--- config.mk ---
export PLATFORM = asap7
export DESIGN_NAME = twisted_ring_counter
export DESIGN_NICKNAME = d
export VERILOG_FILES = /design/src/rtl/twisted_ring_counter.sv
export SDC_FILE = /design/constraint.sdc
export NUM_CORES = 1
export LEC_CHECK = 0
export BUFFER_PORTS_ARGS = -buffer_cell BUFx2_ASAP7_75t_R
export CORE_MARGIN = 0.5
export CORE_UTILIZATION = 40
export CORNER = TC
export DETAILED_ROUTE_END_ITERATION = 6
export PLACE_DENSITY = 0.67
export SKIP_LAST_GASP = 1
export SYNTH_ARGS = -nofsm -noshare
export SYNTH_HDL_FRONTEND = slang
export SYNTH_SLANG_ARGS = --single-unit
--- constraint.sdc ---
# times in ps, capacitances in fF
create_clock -name clk -period 195 [get_ports clk]
set_input_delay 39 -clock clk [delete_from_list [all_inputs] [get_ports clk]]
set_output_delay 39 -clock clk [all_outputs]
set_load 1 [all_outputs]
--- src/rtl/twisted_ring_counter.sv ---
// twisted_ring_counter
// Parametrised shift-register counter.
// - mode = 0: one-hot ring counter with period WIDTH.
// - mode = 1: Johnson (twisted-ring) counter with period 2*WIDTH.
// Features: count enable, up/down direction, parallel load, a decoded
// sequence index, a wrap pulse and an illegal-word error pulse.
// Optional feature macro: TRC_SELF_CORRECT_EN. When it is defined, illegal
// words are replaced by the start state and err pulses. When it is
// undefined, illegal words shift verbatim and err stays low.
module twisted_ring_counter #(
    parameter int WIDTH = 4,
    parameter int IW    = $clog2(2 * WIDTH)
) (
    input  logic             clk,
    input  logic             reset,
    input  logic             en,
    input  logic             mode,
    input  logic             dir,
    input  logic             load,
    input  logic [WIDTH-1:0] load_val,
    output logic [WIDTH-1:0] q,
    output logic [IW-1:0]    idx,
    output logic             wrap,
    output logic             err
);

    // ------------------------------------------------------------------
    // Helper functions
    // ------------------------------------------------------------------

    // Start state (sequence position 0) of the given mode.
    // Ring starts at 0...01; Johnson starts at all zeros.
    function automatic logic [WIDTH-1:0] start_state(input logic m);
        logic [WIDTH-1:0] s;
        s = {WIDTH{1'b0}};
        if (m == 1'b0) begin
            s[0] = 1'b1;
        end else begin
            s[0] = 1'b0;
        end
        return s;
    endfunction

    // Number of set bits in a word.
    function automatic int unsigned popcount(input logic [WIDTH-1:0] v);
        int unsigned c;
        c = 32'd0;
        for (int i = 0; i < WIDTH; i++) begin
            c = c + 32'(v[i]);
        end
        return c;
    endfunction

    // Number of adjacent-bit transitions across v[WIDTH-1:0].
    function automatic int unsigned transitions(input logic [WIDTH-1:0] v);
        int unsigned c;
        c = 32'd0;
        for (int i = 0; i < WIDTH - 1; i++) begin
            c = c + 32'(v[i] ^ v[i+1]);
        end
        return c;
    endfunction

    // A ring word is legal when exactly one bit is set.
    // A Johnson word is legal when it has at most one adjacent-bit transition.
    function automatic logic word_legal(input logic [WIDTH-1:0] v, input logic m);
        logic ok;
        if (m == 1'b0) begin
            ok = (popcount(v) == 32'd1);
        end else begin
            ok = (transitions(v) <= 32'd1);
        end
        return ok;
    endfunction

    // One step of the shift rule for the given mode and direction.
    // Up shifts toward the MSB; down shifts toward the LSB.
    // Johnson mode feeds back the inverted bit that leaves the register.
    function automatic logic [WIDTH-1:0] step_word(input logic [WIDTH-1:0] v,
                                                   input logic m,
                                                   input logic d);
        logic [WIDTH-1:0] n;
        case ({m, d})
            2'b00:   n = {v[WIDTH-2:0], v[WIDTH-1]};
            2'b01:   n = {v[0], v[WIDTH-1:1]};
            2'b10:   n = {v[WIDTH-2:0], ~v[WIDTH-1]};
            2'b11:   n = {~v[0], v[WIDTH-1:1]};
            default: n = v;
        endcase
        return n;
    endfunction

    // Decode the sequence position of a word; illegal words decode to 0.
    // For Johnson words, the filling half of the sequence (q[0] set, or
    // all zeros) is counted up by popcount. The draining half is counted
    // back from 2*WIDTH.
    function automatic logic [IW-1:0] decode_idx(input logic [WIDTH-1:0] v,
                                                 input logic m);
        logic [IW-1:0] r;
        int unsigned   pc;
        r  = {IW{1'b0}};
        pc = popcount(v);
        if (!word_legal(v, m)) begin
            r = {IW{1'b0}};
        end else if (m == 1'b0) begin
            for (int i = 0; i < WIDTH; i++) begin
                if (v[i]) begin
                    r = IW'(i);
                end else begin
                    r = r;
                end
            end
        end else if (v[0] || (pc == 32'd0)) begin
            r = IW'(pc);
        end else begin
            r = IW'(32'(2 * WIDTH) - pc);
        end
        return r;
    endfunction

    // ------------------------------------------------------------------
    // State
    // ------------------------------------------------------------------
    logic [WIDTH-1:0] q_q,    q_d;
    logic             mode_q, mode_d;
    logic             wrap_q, wrap_d;
    logic             err_q,  err_d;
    logic [WIDTH-1:0] stepped_s;

    assign stepped_s = step_word(q_q, mode_q, dir);

    // Next-state selection.
    // Priority: load > mode change > enabled step > hold.
    // Reset is applied in the register block.
    always_comb begin
        q_d    = q_q;
        mode_d = mode_q;
        wrap_d = 1'b0;
        err_d  = 1'b0;
        if (load) begin
            mode_d = mode;
`ifdef TRC_SELF_CORRECT_EN
            if (word_legal(load_val, mode)) begin
                q_d = load_val;
            end else begin
                q_d   = start_state(mode);
                err_d = 1'b1;
            end
`else
            q_d = load_val;
`endif
        end else if (mode != mode_q) begin
            // A mode switch restarts the new sequence; it never counts as a wrap.
            q_d    = start_state(mode);
            mode_d = mode;
        end else if (en) begin
`ifdef TRC_SELF_CORRECT_EN
            if (word_legal(q_q, mode_q)) begin
                q_d    = stepped_s;
                wrap_d = (stepped_s == start_state(mode_q));
            end else begin
                q_d   = start_state(mode_q);
                err_d = 1'b1;
            end
`else
            // Illegal words never step onto the start state, so this
            // compare only fires for a genuine wrap.
            q_d    = stepped_s;
            wrap_d = (stepped_s == start_state(mode_q));
`endif
        end else begin
            q_d = q_q;
        end
    end

    // State register.
    // Synchronous reset returns to the start state of the mode sampled
    // on that edge.
    always_ff @(posedge clk) begin
        if (reset) begin
            q_q    <= start_state(mode);
            mode_q <= mode;
            wrap_q <= 1'b0;
            err_q  <= 1'b0;
        end else begin
            q_q    <= q_d;
            mode_q <= mode_d;
            wrap_q <= wrap_d;
            err_q  <= err_d;
        end
    end

    assign q    = q_q;
    assign wrap = wrap_q;
    assign err  = err_q;
    assign idx  = decode_idx(q_q, mode_q);

endmodule

--- asap7_excerpts/config.mk ---
# Excerpt of asap7/config.mk
# The design's config.mk overrides what is set with ?=.
export DONT_USE_CELLS          = *x1p*_ASAP7* *xp*_ASAP7*
export DONT_USE_CELLS          += SDF* ICG*
export IO_PLACER_H             ?= M4
export IO_PLACER_V             ?= M5
export MIN_ROUTING_LAYER       ?= M2
export MIN_CLK_ROUTING_LAYER   ?= M4
export MAX_ROUTING_LAYER       ?= M7
--- asap7_excerpts/tech.lef ---
# Excerpt of asap7/lef/asap7_tech_1x_201209.lef
LAYER M1
  TYPE ROUTING ;
  DIRECTION VERTICAL ;
  PITCH 0.036 ;
  WIDTH 0.018 ;
END M1
LAYER M2
  TYPE ROUTING ;
  DIRECTION HORIZONTAL ;
  WIDTH 0.018 ;
  PITCH 0.045 0.036 ;
END M2
LAYER M3
  TYPE ROUTING ;
  DIRECTION VERTICAL ;
  PITCH 0.036 ;
  WIDTH 0.018 ;
END M3
LAYER M4
  TYPE ROUTING ;
  DIRECTION HORIZONTAL ;
  PITCH 0.048 ;
  WIDTH 0.024 ;
END M4
LAYER M5
  TYPE ROUTING ;
  DIRECTION VERTICAL ;
  PITCH 0.048 ;
  WIDTH 0.024 ;
END M5
LAYER M6
  TYPE ROUTING ;
  DIRECTION HORIZONTAL ;
  PITCH 0.064 ;
  WIDTH 0.032 ;
END M6
LAYER M7
  TYPE ROUTING ;
  DIRECTION VERTICAL ;
  PITCH 0.064 ;
  WIDTH 0.032 ;
  TYPE ROUTING ;
  DIRECTION VERTICAL ;
END M7
# Excerpt of asap7/lef/asap7sc7p5t_28_R_1x_220121a.lef
SITE asap7sc7p5t
  CLASS CORE ;
  SIZE 0.054 BY 0.270 ;
END asap7sc7p5t
--- asap7_excerpts/setRC.tcl ---
# Excerpt of asap7/setRC.tcl
# kohm/um and fF/um, for estimates until the routed wires are extracted.
set_layer_rc -layer M2 -resistance 4.62311E-02 -capacitance 1.84542E-01
set_layer_rc -layer M3 -resistance 3.63251E-02 -capacitance 1.53955E-01
set_layer_rc -layer M4 -resistance 2.03083E-02 -capacitance 1.89434E-01
set_layer_rc -layer M5 -resistance 1.93005E-02 -capacitance 1.71593E-01
set_layer_rc -layer M6 -resistance 1.18619E-02 -capacitance 1.76146E-01
set_layer_rc -layer M7 -resistance 1.25311E-02 -capacitance 1.47030E-01
set_wire_rc -signal -resistance 3.23151E-02 -capacitance 1.73323E-01
set_wire_rc -clock -resistance 5.13971E-02 -capacitance 1.44549E-01
--- asap7_excerpts/cells.lib ---
/* An excerpt, not the whole library; the values are those that the flow read. Cells: for some kinds
   of gate, the type with the most instances after synthesis (run 1). It also covers part of the
   worst setup path after synthesis (run 1). Delay tables are given for some arcs of that path, cut
   to the rows and columns near its slews and loads. Where several tables fit an arc's edges, the
   slowest sets its delay; tables that set no delay on this path are left out. Units and nominal
   conditions, the same in each file, are given once. Everything else is left out. */
/* asap7/lib/NLDM/asap7sc7p5t_AO_RVT_TT_nldm_211120.lib.gz */
library (asap7sc7p5t_AO_RVT_TT_nldm_211120) {
  delay_model : table_lookup;
  capacitive_load_unit (1,ff);
  leakage_power_unit : "1pW";
  time_unit : "1ps";
  voltage_unit : "1V";
  nom_temperature : 25;
  nom_voltage : 0.7;
  operating_conditions (PVT_0P7V_25C) {
    process : 1;
    temperature : 25;
    voltage : 0.7;
  }
  cell (AO21x1_ASAP7_75t_R) {
    area : 0.08748;
    leakage_power () {
      value : 121.333;
    }
    pin (Y) {
      direction : output;
      function : "(A1 * A2) + (B)";
      max_capacitance : 46.08;
    }
    pin (A1) {
      direction : input;
      capacitance : 0.556025;
    }
    pin (A2) {
      direction : input;
      capacitance : 0.57002;
    }
    pin (B) {
      direction : input;
      capacitance : 0.570737;
    }
  }
}
/* asap7/lib/NLDM/asap7sc7p5t_INVBUF_RVT_TT_nldm_220122.lib.gz */
library (asap7sc7p5t_INVBUF_RVT_TT_nldm_211120) {
  lu_table_template (delay_template_7x7_x1) {
    variable_1 : input_net_transition;
    variable_2 : total_output_net_capacitance;
  }
  cell (BUFx3_ASAP7_75t_R) {
    area : 0.08748;
    leakage_power () {
      value : 204.636;
    }
    pin (Y) {
      direction : output;
      function : "A";
      max_capacitance : 92.16;
    }
    pin (A) {
      direction : input;
      capacitance : 0.62959;
    }
  }
  cell (BUFx6f_ASAP7_75t_R) {
    area : 0.1458;
    pin (Y) {
      direction : output;
      function : "A";
      max_capacitance : 184.32;
      timing () {
        related_pin : "A";
        timing_sense : positive_unate;
        timing_type : combinational;
        cell_fall (delay_template_7x7_x1) {
          index_1 ("20, 40, 80");
          index_2 ("5.76, 11.52");
          values ( \
            "23.4789, 27.2467", \
            "29.6023, 33.501", \
            "38.1133, 42.1747" \
          );
        }
      }
    }
    pin (A) {
      direction : input;
      capacitance : 1.20287;
    }
  }
  cell (INVx1_ASAP7_75t_R) {
    area : 0.04374;
    leakage_power () {
      value : 51.1588;
    }
    pin (Y) {
      direction : output;
      function : "!A";
      max_capacitance : 46.08;
    }
    pin (A) {
      direction : input;
      capacitance : 0.619928;
    }
  }
}
/* asap7/lib/NLDM/asap7sc7p5t_OA_RVT_TT_nldm_211120.lib.gz */
library (asap7sc7p5t_OA_RVT_TT_nldm_211120) {
  lu_table_template (delay_template_7x7_x1) {
    variable_1 : input_net_transition;
    variable_2 : total_output_net_capacitance;
  }
  cell (OA222x2_ASAP7_75t_R) {
    area : 0.17496;
    pin (Y) {
      direction : output;
      function : "(A1 * B1 * C1) + (A1 * B1 * C2) + (A1 * B2 * C1) + (A1 * B2 * C2) + (A2 * B1 * C1) + (A2 * B1 * C2) + (A2 * B2 * C1) + (A2 * B2 * C2)";
      max_capacitance : 92.16;
      timing () {
        related_pin : "B2";
        timing_sense : positive_unate;
        timing_type : combinational;
        when : "(!A1 * A2 * !B1 * !C1 * C2)";
        cell_rise (delay_template_7x7_x1) {
          index_1 ("5, 10, 20");
          index_2 ("1.44, 2.88");
          values ( \
            "33.9568, 38.3989", \
            "35.2228, 39.6749", \
            "37.705, 42.1708" \
          );
        }
      }
    }
    pin (A1) {
      direction : input;
      capacitance : 0.589071;
    }
    pin (A2) {
      direction : input;
      capacitance : 0.54543;
    }
    pin (B1) {
      direction : input;
      capacitance : 0.544597;
    }
    pin (B2) {
      direction : input;
      capacitance : 0.498912;
    }
    pin (C1) {
      direction : input;
      capacitance : 0.548482;
    }
    pin (C2) {
      direction : input;
      capacitance : 0.515187;
    }
  }
}
/* asap7/lib/NLDM/asap7sc7p5t_SEQ_RVT_TT_nldm_220123.lib */
library (asap7sc7p5t_SEQ_RVT_TT_nldm_220123) {
  cell (DFFHQNx1_ASAP7_75t_R) {
    area : 0.2916;
    leakage_power () {
      value : 229.737;
    }
    pin (QN) {
      direction : output;
      function : "IQN";
      max_capacitance : 46.08;
    }
    pin (CLK) {
      direction : input;
      capacitance : 0.474736;
    }
    pin (D) {
      direction : input;
      capacitance : 0.558822;
    }
    ff (IQN,IQNN) {
      clocked_on : "CLK";
      next_state : "!D";
    }
  }
}
/* asap7/lib/NLDM/asap7sc7p5t_SIMPLE_RVT_TT_nldm_211120.lib.gz */
library (asap7sc7p5t_SIMPLE_RVT_TT_nldm_211120) {
  lu_table_template (delay_template_7x7_x1) {
    variable_1 : input_net_transition;
    variable_2 : total_output_net_capacitance;
  }
  cell (NAND2x1_ASAP7_75t_R) {
    area : 0.08748;
    leakage_power () {
      value : 91.2355;
    }
    pin (Y) {
      direction : output;
      function : "(!A) + (!B)";
      max_capacitance : 46.08;
    }
    pin (A) {
      direction : input;
      capacitance : 0.990183;
    }
    pin (B) {
      direction : input;
      capacitance : 0.990331;
    }
  }
  cell (NOR2x2_ASAP7_75t_R) {
    area : 0.1458;
    pin (Y) {
      direction : output;
      function : "(!A * !B)";
      max_capacitance : 92.16;
      timing () {
        related_pin : "B";
        timing_sense : negative_unate;
        timing_type : combinational;
        cell_rise (delay_template_7x7_x1) {
          index_1 ("5, 10, 20, 40");
          index_2 ("1.44, 2.88");
          values ( \
            "8.34589, 11.2507", \
            "9.89096, 12.8734", \
            "12.4282, 16.01", \
            "15.8227, 20.4957" \
          );
        }
      }
    }
    pin (A) {
      direction : input;
      capacitance : 1.93079;
    }
    pin (B) {
      direction : input;
      capacitance : 2.05083;
    }
  }
  cell (XNOR2x1_ASAP7_75t_R) {
    area : 0.17496;
    pin (Y) {
      direction : output;
      function : "(A * B) + (!A * !B)";
      max_capacitance : 46.08;
      timing () {
        related_pin : "A";
        timing_sense : positive_unate;
        timing_type : combinational;
        when : "B";
        cell_fall (delay_template_7x7_x1) {
          index_1 ("10, 20");
          index_2 ("0.72, 1.44, 2.88");
          values ( \
            "19.3918, 21.6212, 25.8281", \
            "22.6639, 24.9484, 29.152" \
          );
        }
      }
    }
    pin (A) {
      direction : input;
      capacitance : 1.51956;
    }
    pin (B) {
      direction : input;
      capacitance : 1.51635;
    }
  }
}
---- The excerpt's cells in the synthesized netlist (run 1) ----
instances and area
  cell                           count  area (um2)
  AO21x1                         10     0.875
  INVx1                          8      0.350
  DFFHQNx1                       6      1.750
  BUFx3                          4      0.350
  NAND2x1                        4      0.350
  BUFx6f                         2      0.292
  OA222x2                        1      0.175
  XNOR2x1                        1      0.175
  NOR2x2                         1      0.146
  types not in the excerpt (20)  40     4.126
  total                          77     8.588

---- Slew, load and delay along the worst setup path after synthesis (run 1) ----
OpenSTA, ideal clock, no wires.
start of the path
  path type ............................... register to register
  clock arrival at the launching flip-flop .. 0.0 ps
arc by arc
  cell      pins       transitions   slew at the input (ps)  fanout  output load (fF)  cell delay (ps)  output arrival (ps)
  DFFHQNx1  CLK -> QN  rise -> fall  0.0                     1       1.20              47.2             47.2
  BUFx6f    A -> Y     fall -> fall  22.9                    8       6.31              24.7             71.9
  XNOR2x1   A -> Y     fall -> fall  12.1                    2       1.88              23.6             95.5
  OR2x6     B -> Y     fall -> fall  18.6                    5       4.75              31.2             126.7
  NOR2x2    B -> Y     fall -> rise  13.6                    3       1.45              10.8             137.6
  OR2x2     A -> Y     rise -> rise  12.7                    1       0.50              19.2             156.7
  OA222x2   B2 -> Y    rise -> rise  7.2                     1       0.56              31.8             188.5
at the end point
  arrival ................................. 188.5 ps
  required time ........................... 174.7 ps
  setup slack ............................. -13.8 ps

==> qor.txt, run 1 <==
outcome: complete, but fails checks
failing checks: negative setup slack
post-route antenna net violation count: 0
Slew Limit Fails: 0
Cell variety after synth: 29
Lkg Pwr: 11.1 nW
post-synth top area share: 0.204
dpl ws: -25.9 ps
gpl congestion: 0.476
Async SR Flop Fraction: 0
Max Cap Viol: 0
Clock Skew: 1.76 ps
Post-Syn Nets: 87
Core Footprint: 21.1 um^2
Clock Tree Root: BUFx2
maximum clock path buffer count: 2
Hold Fails Final Rpt: 0
cell count after placement: 132
Iter 0 DRT Violations: 11
critical path endpoint category: primary output
H-tree levels: 1
VDD IR max: 3010 uV
CP max FO: 5
M3 WL post-DR: 85 um
number of global-route vias before repair: 682
Antenna diodes: 0
M2 Routed Length: 60 um
setup TNS: -301 ps
Worst path top cell family by delay: flip-flops
IO Pins: 19
top cells by count, synth: AO21x1, INVx1, DFFHQNx1
GR Overflow Total: 0
row cnt: 17
Synth area leader: DFFHQNx1
Crit path top cell by count: BUFx3
clock tree from TritonCTS: built
Power Density: 10600 nW/um^2
area grow syn2layout: 42.4%
Total Power: 0.000130 W
CTS buffer count: 3
worst hold path type: in -> reg
Starting Density: 0.408
Yosys reg bits: 6
Largest stage delay, worst path: 68 ps
Final Cycle Share: 1.32
CP required: 156 ps
clock slew at reported path FFs: 13 ps
Main synth FF type: DFFHQNx1
Placed Area: 11.2 um^2
Wirelength per Cell: 1.16 um
worst path cell trace: BUFx3 -> XNOR2x2 -> AO32x1 -> BUFx3
post-synthesis sequential area ratio: 0.204
synthesized instance count: 77
drt first pass iters: 2
total number of vias: 753
most area-consuming cells after synthesis: DFFHQNx1, AO21x1, AO32x1
first-pass GRT wire length: 262 um
Synth Area per Inst: 0.112 um^2
Cell Area, Synth: 8.59 um^2
Fill cells: 128
design area: 12.2 um^2
final setup vio count: 9
Clock Latency Late Sink: 36 ps
Layout Cells excl Fill: 140
RSZ-0062 raised after global routing: true
WS Path Type: reg -> out
share of cells above drive strength 1: 0.547
largest net degree at the start of global routing: 8
die height: 5.63 um
routed wl M4: 9 um
drt via density: 5.38
Post-Route WL: 163 um
Num Clock Sinks: 6
CP Buf/Inv Count: 2
nature of the critical path startpoint: flop
Max Used Layer: M5
die area: 31.7 um^2
# DRC: 0
most frequent cell after synthesis: AO21x1
highest clock rate: 3880 MHz
Final #Nets: 118
Worst Setup Slack, final: -62.7 ps
Tmin final: 258 ps
worst slew pin tran: 50.9 ps
GRT Total Usage: 0.0694
Port Buffer Count: 17
hpwl dp: 128 um
arrival time at the worst endpoint: 219 ps
Critical Path Slowest Stage Cell: DFFHQNx1
Die W: 5.63 um
yosys warns: 1
Slew headroom: 0.841
layout make-up:
cell class | count | area, um^2 | share of cell area
Sequential cell | 6 | 1.75 | 0.143
Tap cell | 34 | 0.991 | 0.0810
Tie cell | 1 | 0.0437 | 0.00358
Multi-Input combinational cell | 49 | 5.45 | 0.446
Inverter | 12 | 0.612 | 0.0501
Clock buffer | 3 | 0.219 | 0.0179
Timing Repair Buffer | 35 | 3.16 | 0.259
power breakdown:
part / leakage [nW] / internal (W) / switching, W / total (W)
combinational: 9.51 / 0.0000348 / 0.0000248 / 0.0000596
sequential: 1.35 / 0.0000393 / 0.00000292 / 0.0000422
clock: 0.205 / 0.0000156 / 0.0000125 / 0.0000281
total: 11.1 / 0.0000897 / 0.0000403 / 0.000130
path summary, 6_finish.rpt:
check | startpoint | endpoint | slack, ps | cells after the start
max reg2reg | q[3]$_SDFFE_PP0P_ | q[2]$_SDFFE_PP0P_ | -37 | 7
max | q[2]$_SDFFE_PP0P_ | idx[0] | -63 | 4
min reg2reg | q[0]$_DFFE_PP_ | q[0]$_DFFE_PP_ | 102 | 3
min | mode | mode_q$_DFFE_PP_ | 10 | 1
repair_timing:
item                       CTS  global route
setup buffers                5             2
hold buffers                 0             0
gates resized for setup      8             5
pin swaps                    6             6
setup endpoints to repair    8             9
metal layers:
metal / vias up / global-route usage
M2: 383 / 0.138
M4: 13 / 0.0189
M3: 39 / 0.153
M5: 0 / 0.0256
M7: - / 0
M1: 318 / -
M6: 0 / 0
layout by cell type (no fill, tap or decap), types with 2 or more instances in the layout:
master | Yosys | routed
BUFx3 | 4 | 17
BUFx2 | 3 | 16
AO21x1 | 10 | 10
INVx1 | 8 | 7
DFFHQNx1 | 6 | 6
BUFx6f | 2 | 5
INVx2 | 3 | 4
OR3x1 | 4 | 4
NAND2x1 | 4 | 4
AO32x1 | 3 | 3
NOR2x1 | 4 | 3
OA211x2 | 3 | 3
AND3x1 | 2 | 2
AND4x1 | 2 | 2
OA21x2 | 2 | 2
AND2x2 | 3 | 2
NOR2x2 | 1 | 2
AO221x1 | 2 | 2
state kept, by name (all words and copies together), names as in the netlist:
signal  cells
q           4
mode_q      1
wrap        1
per-stage QoR:
stage                      util  hold slack, ps
after detailed placement  0.530            49.7
after CTS                 0.573            10.3
after floorplan               -            44.5
after global routing      0.581            9.29
final                     0.581            10.3
after global placement    0.530            49.7
cell families (layout without fill, tap and decap cells):
| logic type | Yosys count | count (layout) | synth area share |
|---|---|---|---|
| compound gates | 24 | 24 | 0.319 |
| simple gates | 22 | 22 | 0.244 |
| buf+inv | 21 | 50 | 0.170 |
| flops | 6 | 6 | 0.204 |
| xor+xnor | 3 | 3 | 0.0577 |
| other cells | 1 | 1 | 0.00509 |
worst reg2reg max path, stage by stage (launching register included):
cell and delay (ps):
DFFHQNx1 67, BUFx3 30, BUFx6f 20, AND2x4 20, AO21x1 22, AO21x1 20
AO221x1 32, INVx2 8
(Power assumes the default switching activity.)
==> inputs of run 2 (changes only) <==
==> constraint.sdc (replaced) <==
# times in ps, capacitances in fF
create_clock -name clk -period 195 [get_ports clk]
set_input_delay 9.75 -clock clk [delete_from_list [all_inputs] [get_ports clk]]
set_output_delay 9.75 -clock clk [all_outputs]
set_load 1 [all_outputs]
==> qor.txt, run 2 (synthesized netlist as in run 1, its figures left out) <==
gpl congestion: 0.495
Clock Tree Root: BUFx2
Fill cells: 116
CP max FO: 5
largest net degree at the start of global routing: 10
hpwl dp: 128 um
area grow syn2layout: 50.4%
Port Buffer Count: 17
final setup vio count: 8
Slew Limit Fails: 0
first-pass GRT wire length: 279 um
RSZ-0062 raised after global routing: true
design area: 12.9 um^2
IO Pins: 19
nature of the critical path startpoint: flop
share of cells above drive strength 1: 0.584
H-tree levels: 1
Core Footprint: 21.1 um^2
Switching Share: 0.313
drt first pass iters: 2
Hold Fails Final Rpt: 0
Antenna diodes: 0
Final #Nets: 125
Critical Path Source: q[1]$_SDFFE_PP0P_
Final Cycle Share: 1.21
total number of vias: 805
commonest cells after routing, fill and taps aside: BUFx3, BUFx2, AO21x1
Clock Skew: 2.87 ps
M2 Routed Length: 61 um
GR Overflow Total: 0
die height: 5.63 um
Clk pwr share: 0.214
CP required: 185 ps
drt via density: 5.48
outcome: complete, but fails checks
r2r setup slk: -18 ps
routed wl M4: 10 um
Placed Area: 11.3 um^2
Comb pwr share: 0.477
worst r2r src: mode_q$_DFFE_PP_
Max Cap Viol: 0
cell internal pwr: 0.0000933 W
Die W: 5.63 um
WS Path Type: reg -> out
row cnt: 17
Starting Density: 0.408
post-route antenna net violation count: 0
worst slew pin tran: 42.7 ps
failing checks: negative setup slack
M3 WL post-DR: 93 um
CTS buffer count: 3
Clock Latency Late Sink: 36 ps
clock tree from TritonCTS: built
max FFs per register: 4
worst hold path type: in -> reg
Tmin final: 235 ps
VDD IR max: 4660 uV
Total Power: 0.000136 W
Num Clock Sinks: 6
Wirelength per Cell: 1.18 um
highest clock rate: 4260 MHz
Setup crit end: idx[0]
Slew headroom: 0.867
Psw: 0.0000425 W
worst r2r dst: q[3]$_SDFFE_PP0P_
Post-Route WL: 173 um
clock slew at reported path FFs: 12 ps
GRT Total Usage: 0.0720
Lkg Pwr: 12.1 nW
Power Density: 10500 nW/um^2
maximum clock path buffer count: 2
critical path endpoint category: primary output
# DRC: 0
Iter 0 DRT Violations: 10
commonest non-fill, non-tap cell in the layout: BUFx3
Max Used Layer: M5
arrival time at the worst endpoint: 225 ps
number of global-route vias before repair: 718
sequential power share: 0.310
Worst Setup Slack, final: -40.0 ps
die area: 31.7 um^2
reg2reg path depth: 7
-- run 2: cell types whose count changed in the layout (fill, tap and decap cells not counted), sizes merged --
cell / delta
BUF: +7
-- run 2: what timing repair did --
| item | 4_1_cts | 5_1_grt |
|---|---|---|
| hold buffers | 2 | 0 |
| gates resized for setup | 8 | 6 |
| setup buffers | 7 | 2 |
| gates cloned | 0 | 0 |
| setup endpoints to repair | 7 | 9 |
| pin swaps | 3 | 4 |
| endpoints found under the hold margin | 1 | 0 |
-- run 2: final cells by class --
cell class / count / area [um^2] / share of cell area
inverters: 12 / 0.642 / 0.0497
multi-input cells: 49 / 5.45 / 0.422
flip-flops and latches: 6 / 1.76 / 0.137
well taps: 34 / 0.991 / 0.0767
tie cells: 1 / 0.0437 / 0.00339
clock buffers: 3 / 0.219 / 0.0169
repair buffers: 42 / 3.81 / 0.295
-- run 2: layer usage --
metal	track usage	up-vias
M1	-	331
M2	0.162	419
M3	0.149	42
M4	0.0131	13
M5	0.0241	0
M6	0	0
M7	0	-
-- run 2: critical path, cell delays in order (launching register included) --
cell and delay [ps]:
DFFHQNx2 75, INVx3 18, BUFx3 20, OAI21x1 8, AO21x1 20, AO32x1 29
BUFx3 18
-- run 2: power groups by stage --
stage	sequential, W	clock [W]	combinational [W]
global placement	0.0000438	0	0.0000527
finish	0.0000421	0.0000290	0.0000648
global route	0.0000422	0.0000304	0.0000673
CTS	0.0000420	0.0000287	0.0000614
floorplan	0.0000409	0	0.0000398
detailed placement	0.0000438	0	0.0000531
-- run 2: worst min-delay path by stage --
stage	cells past startpoint	slack (ps)	end	from
final	2	6	wrap$_SDFF_PP0_	en
after floorplan	1	15	mode_q$_DFFE_PP_	mode
after global routing	2	7	wrap$_SDFF_PP0_	en
after detailed placement	1	20	mode_q$_DFFE_PP_	mode
after CTS	2	6	wrap$_SDFF_PP0_	en
after global placement	1	20	mode_q$_DFFE_PP_	mode
-- run 2: through the flow --
stage                     utilization  cells  hold WS [ps]  setup slack [ps]  TNS [ps]
final                           0.613    147          6.28             -40.0      -186
after global routing            0.613    147          6.73             -46.7      -226
after CTS                       0.594    145          5.99             -39.0      -175
after detailed placement        0.536    133          20.4             -18.2     -46.6
after global placement          0.536    133          20.3             -15.5     -37.6
after floorplan                     -     77          15.3             -12.5     -29.4
